**config.mk**
```make
export PLATFORM = ihp-sg13g2
export DESIGN_NAME = codec_tdm_port
export DESIGN_NICKNAME = d
export VERILOG_FILES = /design/src/rtl/codec_tdm_port_pkg.sv /design/src/rtl/tdm_slot_shifter.sv /design/src/rtl/codec_tdm_port.sv
export SDC_FILE = /design/constraint.sdc
export NUM_CORES = 1
export LEC_CHECK = 0
export BUFFER_PORTS_ARGS = -buffer_cell sg13g2_buf_2
export CAP_MARGIN = 15
export CORE_UTILIZATION = 57
export DETAILED_ROUTE_END_ITERATION = 7
export GPL_TIMING_DRIVEN = 1
export HOLD_SLACK_MARGIN = 0.08
export PLACE_DENSITY = 0.82
export SLEW_MARGIN = 20
export SYNTH_ARGS = -nofsm -noshare
export SYNTH_HDL_FRONTEND = slang
export SYNTH_HIERARCHICAL = 1
export SYNTH_SLANG_ARGS = --single-unit
```
**constraint.sdc**
```tcl
create_clock -name clk_256fs -period 5.5 [get_ports clk_256fs]
set_input_delay 0.55 -clock clk_256fs [delete_from_list [all_inputs] [get_ports clk_256fs]]
set_output_delay 0.55 -clock clk_256fs [all_outputs]
set_load 0.1 [all_outputs]
```
**src/rtl/codec_tdm_port_pkg.sv**
```systemverilog
// Shared audio frame constants for the codec TDM port, sysmgr and codec-control blocks.
package codec_tdm_port_pkg;

  localparam int unsigned N_CH      = 4;
  localparam int unsigned SLOT_BITS = 32;
  localparam int unsigned FRAME_LEN = 256;

  localparam int unsigned CNT_W  = $clog2(FRAME_LEN);
  localparam int unsigned SLOT_W = $clog2(N_CH);
  localparam int unsigned BIT_W  = $clog2(SLOT_BITS);

  typedef logic [CNT_W-1:0]  frame_cnt_t;
  typedef logic [SLOT_W-1:0] slot_idx_t;
  typedef logic [BIT_W-1:0]  bit_idx_t;

endpackage

```
**src/rtl/tdm_slot_shifter.sv**
```systemverilog
// Serialize/deserialize for the currently active TDM slot; time-shared across all slots.
module tdm_slot_shifter
  import codec_tdm_port_pkg::*;
#(
  parameter int unsigned W = 16
) (
  input  logic         clk_i,
  input  logic         rst_i,
  input  logic         tx_en_i,
  input  logic         rx_en_i,
  input  bit_idx_t     bit_idx_i,
  input  logic [W-1:0] tx_word_i,
  input  logic         sdin_i,
  input  logic [W-1:0] cap_i,
  output logic         sdout_o,
  output logic [W-1:0] cap_o,
  output logic         cap_we_o
);

  logic         in_sample;
  logic [W-1:0] tx_shifted;
  logic         sdout_q;

  always_comb begin
    in_sample  = 32'(bit_idx_i) < W;
    // MSB-first: the bit to send sits at the top after shifting left by the bit index.
    tx_shifted = tx_word_i << bit_idx_i;
    cap_o      = {cap_i[W-2:0], sdin_i};
    cap_we_o   = rx_en_i && in_sample;
  end

  always_ff @(posedge clk_i or posedge rst_i) begin
    if (rst_i) begin
      sdout_q <= 1'b0;
    end else if (tx_en_i) begin
      sdout_q <= in_sample & tx_shifted[W-1];
    end
  end

  assign sdout_o = sdout_q;

endmodule

```
**src/rtl/codec_tdm_port.sv**
```systemverilog
// Four-channel TDM audio codec port: BICK/LRCK generation, DAC serializer, ADC capture.
module codec_tdm_port
  import codec_tdm_port_pkg::*;
#(
  parameter int unsigned W = 16
) (
  input  logic         clk_256fs,
  input  logic         rst,
  input  logic [W-1:0] dac0,
  input  logic [W-1:0] dac1,
  input  logic [W-1:0] dac2,
  input  logic [W-1:0] dac3,
  output logic [W-1:0] adc0,
  output logic [W-1:0] adc1,
  output logic [W-1:0] adc2,
  output logic [W-1:0] adc3,
  output logic         sample_valid,
  output logic         bick,
  output logic         lrck,
  output logic         sdout,
  input  logic         sdin
);

  frame_cnt_t   cnt_q;
  logic         bick_q, lrck_q, sample_valid_q;
  logic [W-1:0] hold_q [N_CH];
  logic [W-1:0] cap_q  [N_CH];
  logic [W-1:0] adc_q  [N_CH];
  logic [W-1:0] dac_arr[N_CH];

  slot_idx_t    slot;
  bit_idx_t     bit_idx;
  logic         frame_end;
  logic [W-1:0] cur_tx, cur_cap, cap_next;
  logic         cap_we;

  always_comb begin
    slot       = cnt_q[CNT_W-1 -: SLOT_W];
    bit_idx    = cnt_q[BIT_W:1];
    frame_end  = (cnt_q == frame_cnt_t'(FRAME_LEN - 1));
    dac_arr[0] = dac0;
    dac_arr[1] = dac1;
    dac_arr[2] = dac2;
    dac_arr[3] = dac3;
    cur_tx     = hold_q[slot];
    cur_cap    = cap_q[slot];
  end

  tdm_slot_shifter #(
    .W (W)
  ) u_shifter (
    .clk_i     (clk_256fs),
    .rst_i     (rst),
    .tx_en_i   (~cnt_q[0]),
    .rx_en_i   (cnt_q[0]),
    .bit_idx_i (bit_idx),
    .tx_word_i (cur_tx),
    .sdin_i    (sdin),
    .cap_i     (cur_cap),
    .sdout_o   (sdout),
    .cap_o     (cap_next),
    .cap_we_o  (cap_we)
  );

  always_ff @(posedge clk_256fs or posedge rst) begin
    if (rst) begin
      cnt_q          <= '0;
      bick_q         <= 1'b0;
      lrck_q         <= 1'b0;
      sample_valid_q <= 1'b0;
      for (int unsigned i = 0; i < N_CH; i++) begin
        hold_q[i] <= '0;
        cap_q[i]  <= '0;
        adc_q[i]  <= '0;
      end
    end else begin
      cnt_q          <= cnt_q + frame_cnt_t'(1);
      bick_q         <= cnt_q[0];
      lrck_q         <= ~cnt_q[CNT_W-1];
      sample_valid_q <= frame_end;
      if (cap_we) begin
        cap_q[slot] <= cap_next;
      end
      if (frame_end) begin
        for (int unsigned i = 0; i < N_CH; i++) begin
          hold_q[i] <= dac_arr[i];
          // Forward a capture landing on this same edge so wide samples keep their last bit.
          adc_q[i]  <= (cap_we && slot == SLOT_W'(i)) ? cap_next : cap_q[i];
        end
      end
    end
  end

  assign bick         = bick_q;
  assign lrck         = lrck_q;
  assign sample_valid = sample_valid_q;
  assign adc0         = adc_q[0];
  assign adc1         = adc_q[1];
  assign adc2         = adc_q[2];
  assign adc3         = adc_q[3];

endmodule
```
==> results of run 1 <==
==> registers in the layout (all words and copies together), names as in the netlist <==
register	flops
adc0	16
adc1	16
adc2	16
adc3	16
bick	1
cap_q	64
cnt_q	8
hold_q	64
lrck	1
sample_valid	1
u_shifter/sdout_o	1
==> path summary, 6_finish.rpt <==
| check | slack [ns] | depth (start not counted) | endpoint |
|---|---|---|---|
| worst max-delay path | 3.35 | 7 | adc0[4]$_DFFE_PP0P_ |
| worst min-delay path | 0.29 | 0 | bick$_DFF_PP0_ |
| worst max register to register | 3.35 | 7 | adc0[4]$_DFFE_PP0P_ |
| worst min register to register | 0.29 | 0 | bick$_DFF_PP0_ |
| max in group asynchronous | 3.60 | 8 | adc2[13]$_DFFE_PP0P_ |
| min in group asynchronous | 0.48 | 2 | u_shifter/sdout_o$_DFFE_PP0P_ |
==> power by group through the flow <==
stage	Clock (mW)	Combinational [mW]	Sequential [mW]
5_1_grt	1.28	0.0568	2.01
2_1_floorplan	0	0.0265	2.04
4_1_cts	1.23	0.0528	2.01
3_3_place_gp	0	0.0501	2.03
3_5_place_dp	0	0.0524	2.03
6_report	1.22	0.0526	2.01
==> per-layer routing <==
layer / part of all wire / vias to the layer above
Metal1: - / 2543
Metal3: 0.43 / 59
Metal4: 0.014 / 0
Metal2: 0.56 / 2297
Metal5: 0 / -
==> cell type report <==
class	instances	area, sq um	area share
multi-input cells	276	5450	0.292
clock inverters	1	10.9	0.000584
inverters	8	43.5	0.00234
clock buffers	33	1390	0.0745
flip-flops and latches	204	9990	0.536
repair buffers	208	1750	0.0941
==> worst max-delay path: stages (launching register included) <==
cell      delay, ns
dfrbpq_1       0.25
nand4_1        0.26
nor3_2         0.35
buf_1          0.28
buf_1          0.20
buf_1          0.22
buf_1          0.25
mux2_1         0.21
==> out/metrics.cfg, run 1 <==
[synth]
synth_area_sq_um=16100
syn_avg_cell_area_sq_um=30.0
synthesis.nets=605
yosysWarningCount=4
synthesized_netlist_cell_count=538

[power]
totalPowerFinal_mw=3.28
netSwitchingFraction=0.137
switchingPower_mw=0.448
power_leakage_nw=724
power.ir.vdd_worst_mv=1.72
share_clk_of_total_power=0.371
power-per-cell-area_nw_per_um2=176
seq_power_share=0.613
p_int_mw=2.83
comb_power_share=0.016

[grt]
groute.layer.metal4.usage=0
global_route.usage.total=0.0858
gr-usage-metal3=0.133
grt_most_used_layer=Metal2
first_global_vias=5468
use_metal2=0.220
grt_overflow_total=0
initial_antenna_violation_count=0
maximum_number_of_pins_on_one_net_before_global_route_repair=9
wire_length_of_the_first_global_routing_pass_um=41200

[timing]
final_max_slew_viol_count=0
drv_fanout=0
finalCritPeriodShare=0.391
setup_repair_after_global_routing_missed_its_margin=false
number_of_failing_hold_endpoints_at_the_final_stage=0
fin_setup_tns_ns=0
clock.fmax_mhz=465
finClkSkew_ns=0.00930
slew_headroom=0.741
min_hold_slack_ns=0.287
timing_worst_slew_pin_value_ns=0.648
setup_viol_count_final=0
final_critical_path_setup_slack_ns=3.35
layout_min_cycle_time_ns=2.15

[placed_design]
numPortBuffers=134
routabilityCongestion=0.553
place_hpwl_um=20700
post_dp_cell_area_sq_um=17200
dp_worst_setup_slack_ns=3.29
dp_cells=696

[layout]
post_route_cells_drive_above_1_share=0.232
fillers=1157
layout_commonest_cell=mux2_1
stdcell_area_sq_um=18600
layout.nets=796
post-route-util=0.669
layout.cells.non_filler=730
most-common-layout-cells=mux2_1, dfrbpq_1, buf_2
areaGrowthSynthToFinish_pct=15.6
n_antenna_cell=0

[route]
routed-via-count=4899
metal3RoutedLength_um=11500
antenna_left=0
dr.pass1.iters=4
drt-total-wl_um=26800
detail_route.vias_per_cell=6.71
routedLengthmetal2_um=14900
drt_iter0_drc=210
drc=0
wire_per_inst_um=36.8
metal4_wirelength_um=377

[die]
floorplan.die.width_um=203
core_area_sq_um=27900
floorplan.initialDensity=0.579
io_pins=135
design.die.area_sq_um=41300
floorplan.tapcells=0
die_height_um=203
placementRows=44

[worst_setup_path]
cp-startpoint=cnt_q[3]$_DFF_PP0_
critical_path_class=flop to flop
cp_endpoint_kind=flop
setup.worst_path.start_class=flop
worst-path-max-fanout=8
cp.arrival_ns=2.33
r2r_start=cnt_q[3]$_DFF_PP0_
worst_ep_required_time_ns=5.68

[clocking]
clock_tree.root_cell=buf_8
cts.htree.levels=2
cts_setup_buffers=0
cts.sinks=204
cts.hold.buffers_added=0
cts.clk_slew.worst_paths_ns=0.03
ctsLongestPathBuffers=3
insertion_delay_ns=0.30
postCtsResizedCells=0
cts_made_buffers=31
cts_tree=built

[hold_path]
hp-class=flop to flop
min_from=cnt_q[0]$_DFF_PP0_

[run_status]
status=completed

[flow_run]
drv.max_cap_violation_count=0

(Power assumes the default switching activity.)
==> run 2, diff against run 1 <==
==> constraint.sdc (replaced) <==
create_clock -name clk_256fs -period 2 [get_ports clk_256fs]
set_input_delay 0.2 -clock clk_256fs [delete_from_list [all_inputs] [get_ports clk_256fs]]
set_output_delay 0.2 -clock clk_256fs [all_outputs]
set_load 0.1 [all_outputs]
==> run 2 against run 1 <==
  * Count of clock-buffer cells in the layout unchanged
  * Clock skew down 0.0019 ns
  * Total power increased to 2.8 times the previous value
  * First-iteration DRC count grew 5.2%
  * Cell count is 5.1% higher
  * Critical path type unchanged
  * Critical endpoint is now hold_q[28]$_DFFE_PP0P_
  * Largest cell class unchanged
  * Largest power group unchanged
  * Highest routed layer unchanged
==> out/metrics.cfg, run 2 (synthesis results as in run 1) <==
[run_status]
status=completed

[worst_setup_path]
worst_r2r_endpoint=hold_q[28]$_DFFE_PP0P_
critical_path_class=flop to flop
critical-path-slowest-cell=dfrbpq_1
critPathMaxStageDelay_ns=0.25  ; -0.10 ns
worst-path-max-fanout=7  ; -1
worst-r2r-cell-count=6  ; -1
worst_ep_required_time_ns=2.18  ; -3.50 ns
r2r_start=cnt_q[3]$_DFF_PP0_
cp.arrival_ns=1.76  ; -0.57 ns
setup.worst_path.start_class=flop
timing.critical_path.cells=nand4_1 -> nor3_2 -> buf_2 -> buf_1 -> buf_1 -> mux2_1
critPathMostFrequentCell=buf_1
cp_endpoint_kind=flop
setup.reg_to_reg.worst_slack_ns=0.42  ; -2.94 ns

[grt]
maximum_number_of_pins_on_one_net_before_global_route_repair=9  ; unchanged
first_global_vias=5595  ; +2.3%
global_route.usage.total=0.0873  ; +0.00151
wire_length_of_the_first_global_routing_pass_um=42100  ; +2.1%
grt_overflow_total=0  ; unchanged
initial_antenna_violation_count=0  ; unchanged

[clocking]
clock_tree.root_cell=buf_8
cts_made_buffers=31  ; unchanged
cts_tree=built
cts.htree.levels=2  ; unchanged
cts.sinks=204  ; unchanged
cts.clk_slew.worst_paths_ns=0.03  ; about the same
ctsLongestPathBuffers=3  ; unchanged
insertion_delay_ns=0.30  ; about the same

[placed_design]
place_hpwl_um=20500  ; -1.2%
numPortBuffers=134  ; unchanged
dp_worst_setup_slack_ns=0.430  ; -2.86 ns
post_dp_cell_area_sq_um=17300  ; +0.40%
routabilityCongestion=0.551  ; -0.27%

[route]
routed-via-count=5083  ; +3.8%
drt-total-wl_um=27600  ; +2.8%
drc=0  ; unchanged
dr.pass1.iters=4  ; unchanged
detail_route.vias_per_cell=6.63  ; -1.2%
antenna_left=0  ; unchanged
wire_per_inst_um=36.0  ; -2.2%
drt_iter0_drc=221  ; +5.2%

[die]
placementRows=44  ; unchanged
floorplan.initialDensity=0.579  ; unchanged
core_area_sq_um=27900  ; unchanged
floorplan.die.width_um=203  ; unchanged
die_height_um=203  ; unchanged
floorplan.tapcells=0  ; unchanged
io_pins=135  ; unchanged
design.die.area_sq_um=41300  ; unchanged

[timing]
slew_headroom=0.834  ; +0.0925
clock.fmax_mhz=631  ; +36%
fin_setup_tns_ns=0  ; unchanged
setup_viol_count_final=0  ; unchanged
setup_repair_after_global_routing_missed_its_margin=false
drv_fanout=0  ; unchanged
finClkSkew_ns=0.00744  ; -0.00186 ns
layout_min_cycle_time_ns=1.58  ; -0.564 ns
timing_worst_slew_pin_value_ns=0.416  ; -0.232 ns
final_critical_path_setup_slack_ns=0.416  ; -2.94 ns
finalCritPeriodShare=0.792  ; +0.402
final_max_slew_viol_count=0  ; unchanged
number_of_failing_hold_endpoints_at_the_final_stage=0  ; unchanged

[power]
p_int_mw=7.82  ; +180%
seq_power_share=0.610  ; -0.003
power_leakage_nw=705  ; -2.6%
power.ir.vdd_worst_mv=4.21  ; +140%
power-per-cell-area_nw_per_um2=473  ; +170%
totalPowerFinal_mw=9.06  ; +180%
switchingPower_mw=1.25  ; +180%
share_clk_of_total_power=0.370  ; about the same
netSwitchingFraction=0.137  ; +0.000673
comb_power_share=0.020  ; +0.004

[layout]
stdcell_area_sq_um=19200  ; +2.9%
layout_commonest_cell=mux2_1
areaGrowthSynthToFinish_pct=18.9
post-route-util=0.688  ; +0.0195
n_antenna_cell=0  ; unchanged
top_flop_regs=cap_q x64, hold_q x64
post_route_cells_drive_above_1_share=0.226  ; -0.00595
most-common-layout-cells=mux2_1, dfrbpq_1, buf_2
layout.nets=833  ; +4.6%

[hold_path]
hold_crit_depth=2  ; +2
min_from=dac0[7]
hp-class=primary input to flop
hold_path_end=hold_q[55]$_DFFE_PP0P_

[flow_run]
drv.max_cap_violation_count=0  ; unchanged

run 2: repair_timing:
| action | CTS | global route |
|---|---|---|
| setup buffers | 0 | 0 |
| hold buffers | 13 | 16 |
| endpoints found under the hold margin | 13 | 16 |
| resized for setup | 0 | 0 |
run 2: per-layer routing:
| layer | up-vias | GRT usage | part of all wire | routed length (um) |
|---|---|---|---|---|
| Metal5 | - | 0 | 0 | 0 |
| Metal1 | 2623 | - | - | - |
| Metal4 | 0 | 0 | 0.0085 | 235 |
| Metal2 | 2423 | 0.223 | 0.56 | 15300 |
| Metal3 | 37 | 0.135 | 0.44 | 12000 |
run 2: power by group through the flow:
stage	registers (mW)	logic, mW	clock network (mW)
after floorplan	5.57	0.0728	0
after global placement	5.57	0.141	0
after detailed placement	5.57	0.147	0
after CTS	5.53	0.163	3.38
after global routing	5.53	0.197	3.52
final	5.53	0.183	3.35
run 2: stage by stage:
| stage | instances | hold WS (ns) |
|---|---|---|
| after floorplan | 538 | 0.203 |
| after global placement | 704 | 0.277 |
| after detailed placement | 704 | 0.285 |
| after CTS | 751 | 0.0802 |
| after global routing | 767 | 0.0771 |
| final | 767 | 0.0989 |
run 2: worst max-delay path by stage:
stage	startpoint	depth (start not counted)	slack [ns]	end
final	cnt_q[3]$_DFF_PP0_	6	0.42	hold_q[28]$_DFFE_PP0P_
after detailed placement	cnt_q[7]$_DFF_PP0_	5	0.43	adc3[12]$_DFFE_PP0P_
after floorplan	cnt_q[7]$_DFF_PP0_	7	0.68	u_shifter/sdout_o$_DFFE_PP0P_
after global routing	cnt_q[6]$_DFF_PP0_	5	0.27	cap_q[3]$_DFFE_PP0P_
after global placement	cnt_q[0]$_DFF_PP0_	5	0.45	cap_q[36]$_DFFE_PP0P_
after CTS	cnt_q[6]$_DFF_PP0_	5	0.40	cap_q[3]$_DFFE_PP0P_
run 2: layout make-up:
cell class | count | area [sq um]
flip-flops and latches | 204 | 9990
fillers | 1117 | 8690
multi-input cells | 276 | 5450
repair buffers | 245 | 2290
clock buffers | 33 | 1390
inverters | 8 | 49.0
clock inverters | 1 | 10.9
run 2: worst max-delay path, delay by kind of cell, from the launching register on:
kind	cells	cell delay (ns)
buf+inv	3	0.58
flops	1	0.25
mux	1	0.20
simple gates	2	0.44
==> run 3, diff against run 2 <==
==> constraint.sdc (replaced) <==
create_clock -name clk_256fs -period 1.59 [get_ports clk_256fs]
set_input_delay 0.159 -clock clk_256fs [delete_from_list [all_inputs] [get_ports clk_256fs]]
set_output_delay 0.159 -clock clk_256fs [all_outputs]
set_load 0.1 [all_outputs]
==> run 3 against run 2 <==
  * Core utilization is 2.5 points higher
  * Non-clock buffer count grew 43
  * Sequential cell count stayed put
  * First-iteration DRC count up 7.7%
  * Largest cell class unchanged
==> out/metrics.cfg, run 3 (synthesis results as in run 1) <==
[route]
detail_route.vias_per_cell=6.50  ; -1.9%
drc=0  ; unchanged
wire_per_inst_um=35.4  ; -1.6%
antenna_left=0  ; unchanged
drt-total-wl_um=28700  ; +3.9%
dr.pass1.iters=4  ; unchanged
drt_iter0_drc=238  ; +7.7%
routed-via-count=5266  ; +3.6%

[clocking]
cts.clk_slew.worst_paths_ns=0.03  ; about the same
cts_setup_buffers=0  ; unchanged
cts.hold.buffers_added=65  ; +52
cts.sinks=204  ; unchanged
ctsLongestPathBuffers=3  ; unchanged
clock_tree.root_cell=buf_8
insertion_delay_ns=0.30  ; about the same
cts_made_buffers=31  ; unchanged
cts_tree=built
cts.htree.levels=2  ; unchanged
postCtsResizedCells=0  ; unchanged

[run_status]
status=completed

[worst_setup_path]
cp.arrival_ns=1.62  ; -0.14 ns
worst_r2r_endpoint=hold_q[9]$_DFFE_PP0P_
worst-path-max-fanout=8  ; +1
critical_path_class=flop to flop
r2r_start=cnt_q[2]$_DFF_PP0_
worst_ep_required_time_ns=1.77  ; -0.41 ns
worst-r2r-cell-count=6  ; unchanged
setup.reg_to_reg.worst_slack_ns=0.14  ; -0.27 ns
cp_endpoint_kind=flop
cp-startpoint=cnt_q[2]$_DFF_PP0_
setup.worst_path.start_class=flop

[die]
design.die.area_sq_um=41300  ; unchanged
placementRows=44  ; unchanged
die_height_um=203  ; unchanged
floorplan.initialDensity=0.579  ; unchanged
io_pins=135  ; unchanged
floorplan.tapcells=0  ; unchanged
floorplan.die.width_um=203  ; unchanged
core_area_sq_um=27900  ; unchanged

[grt]
wire_length_of_the_first_global_routing_pass_um=44000  ; +4.5%
first_global_vias=5815  ; +3.9%
maximum_number_of_pins_on_one_net_before_global_route_repair=9  ; unchanged
grt_overflow_total=0  ; unchanged
global_route.usage.total=0.0918  ; +0.00452
initial_antenna_violation_count=0  ; unchanged

[layout]
layout_commonest_cell=mux2_1
n_antenna_cell=0  ; unchanged
post_route_cells_drive_above_1_share=0.238  ; +0.0127
areaGrowthSynthToFinish_pct=23.3
top_flop_regs=cap_q x64, hold_q x64
post-route-util=0.714  ; +0.0255
fillers=1039  ; -7.0%
layout.nets=876  ; +5.2%
most-common-layout-cells=mux2_1, dfrbpq_1, buf_2

[timing]
setup_repair_after_global_routing_missed_its_margin=false
timing_worst_slew_pin_value_ns=0.328  ; -0.0884 ns
slew_headroom=0.869  ; +0.0353
finClkSkew_ns=0.00652  ; -0.000918 ns
finalCritPeriodShare=0.911  ; +0.119
layout_min_cycle_time_ns=1.45  ; -0.136 ns
setup_viol_count_final=0  ; unchanged
number_of_failing_hold_endpoints_at_the_final_stage=0  ; unchanged
drv_fanout=0  ; unchanged
clock.fmax_mhz=690  ; +9.4%
fin_setup_tns_ns=0  ; unchanged
final_max_slew_viol_count=0  ; unchanged

[placed_design]
routabilityCongestion=0.552  ; +0.13%
numPortBuffers=134  ; unchanged
place_hpwl_um=20400  ; -0.22%

[hold_path]
hp-class=primary input to flop
hold_path_end=cap_q[48]$_DFFE_PP0P_
min_from=sdin
hold_crit_depth=2  ; unchanged

[flow_run]
drv.max_cap_violation_count=0  ; unchanged

[power]
power_leakage_nw=680  ; -3.5%
power.ir.vdd_worst_mv=4.09  ; -2.7%
power-per-cell-area_nw_per_um2=576  ; +22%

## run 3: area by class of cell
type / count / area (sq um) / share of cell area
clock inverter: 1 / 10.9 / 0.000547
timing repair buffer: 288 / 3000 / 0.151
clock buffer: 33 / 1390 / 0.0698
inverter: 8 / 49.0 / 0.00246
multi-input combinational: 276 / 5450 / 0.274
sequential: 204 / 9990 / 0.503
## run 3: stage by stage
step / area [sq um] / worst slack, ns / cells / power [mW] / hold WS [ns]
6_report: 19900 / 0.141 / 810 / 11.5 / 0.0982
5_1_grt: 19900 / 0.0437 / 810 / 11.7 / 0.0822
4_1_cts: 19900 / 0.156 / 810 / 11.5 / 0.0891
3_5_place_dp: 17400 / 0.155 / 711 / 7.20 / 0.282
3_3_place_gp: 17400 / 0.183 / 711 / 7.19 / 0.269
2_1_floorplan: 16100 / 0.267 / 538 / 7.10 / 0.203
## run 3: worst max-delay path by stage
stage | end
after global placement | u_shifter/sdout_o$_DFFE_PP0P_
after global routing | hold_q[16]$_DFFE_PP0P_
after detailed placement | hold_q[9]$_DFFE_PP0P_
after CTS | adc3[3]$_DFFE_PP0P_
after floorplan | u_shifter/sdout_o$_DFFE_PP0P_
final | hold_q[9]$_DFFE_PP0P_
## run 3: power by group
| part | switching (mW) | internal (mW) | total, mW |
|---|---|---|---|
| logic | 0.126 | 0.166 | 0.292 |
| registers | 0.0120 | 6.94 | 6.95 |
| clock network | 1.43 | 2.78 | 4.21 |
| total | 1.57 | 9.89 | 11.5 |
## run 3: routing by layer
| layer | GRT usage | routed length, um | vias up |
|---|---|---|---|
| Metal2 | 0.242 | 16300 | 2498 |
| Metal3 | 0.136 | 11900 | 65 |
| Metal5 | 0 | 0 | - |
| Metal1 | - | - | 2703 |
| Metal4 | 0.00129 | 427 | 0 |
## run 3: worst max-delay path: stages, from the launching register on
cell	delay [ns]
dfrbpq_1	0.24
nand4_1	0.26
nor3_2	0.17
buf_8	0.12
buf_1	0.15
buf_2	0.19
mux2_1	0.19
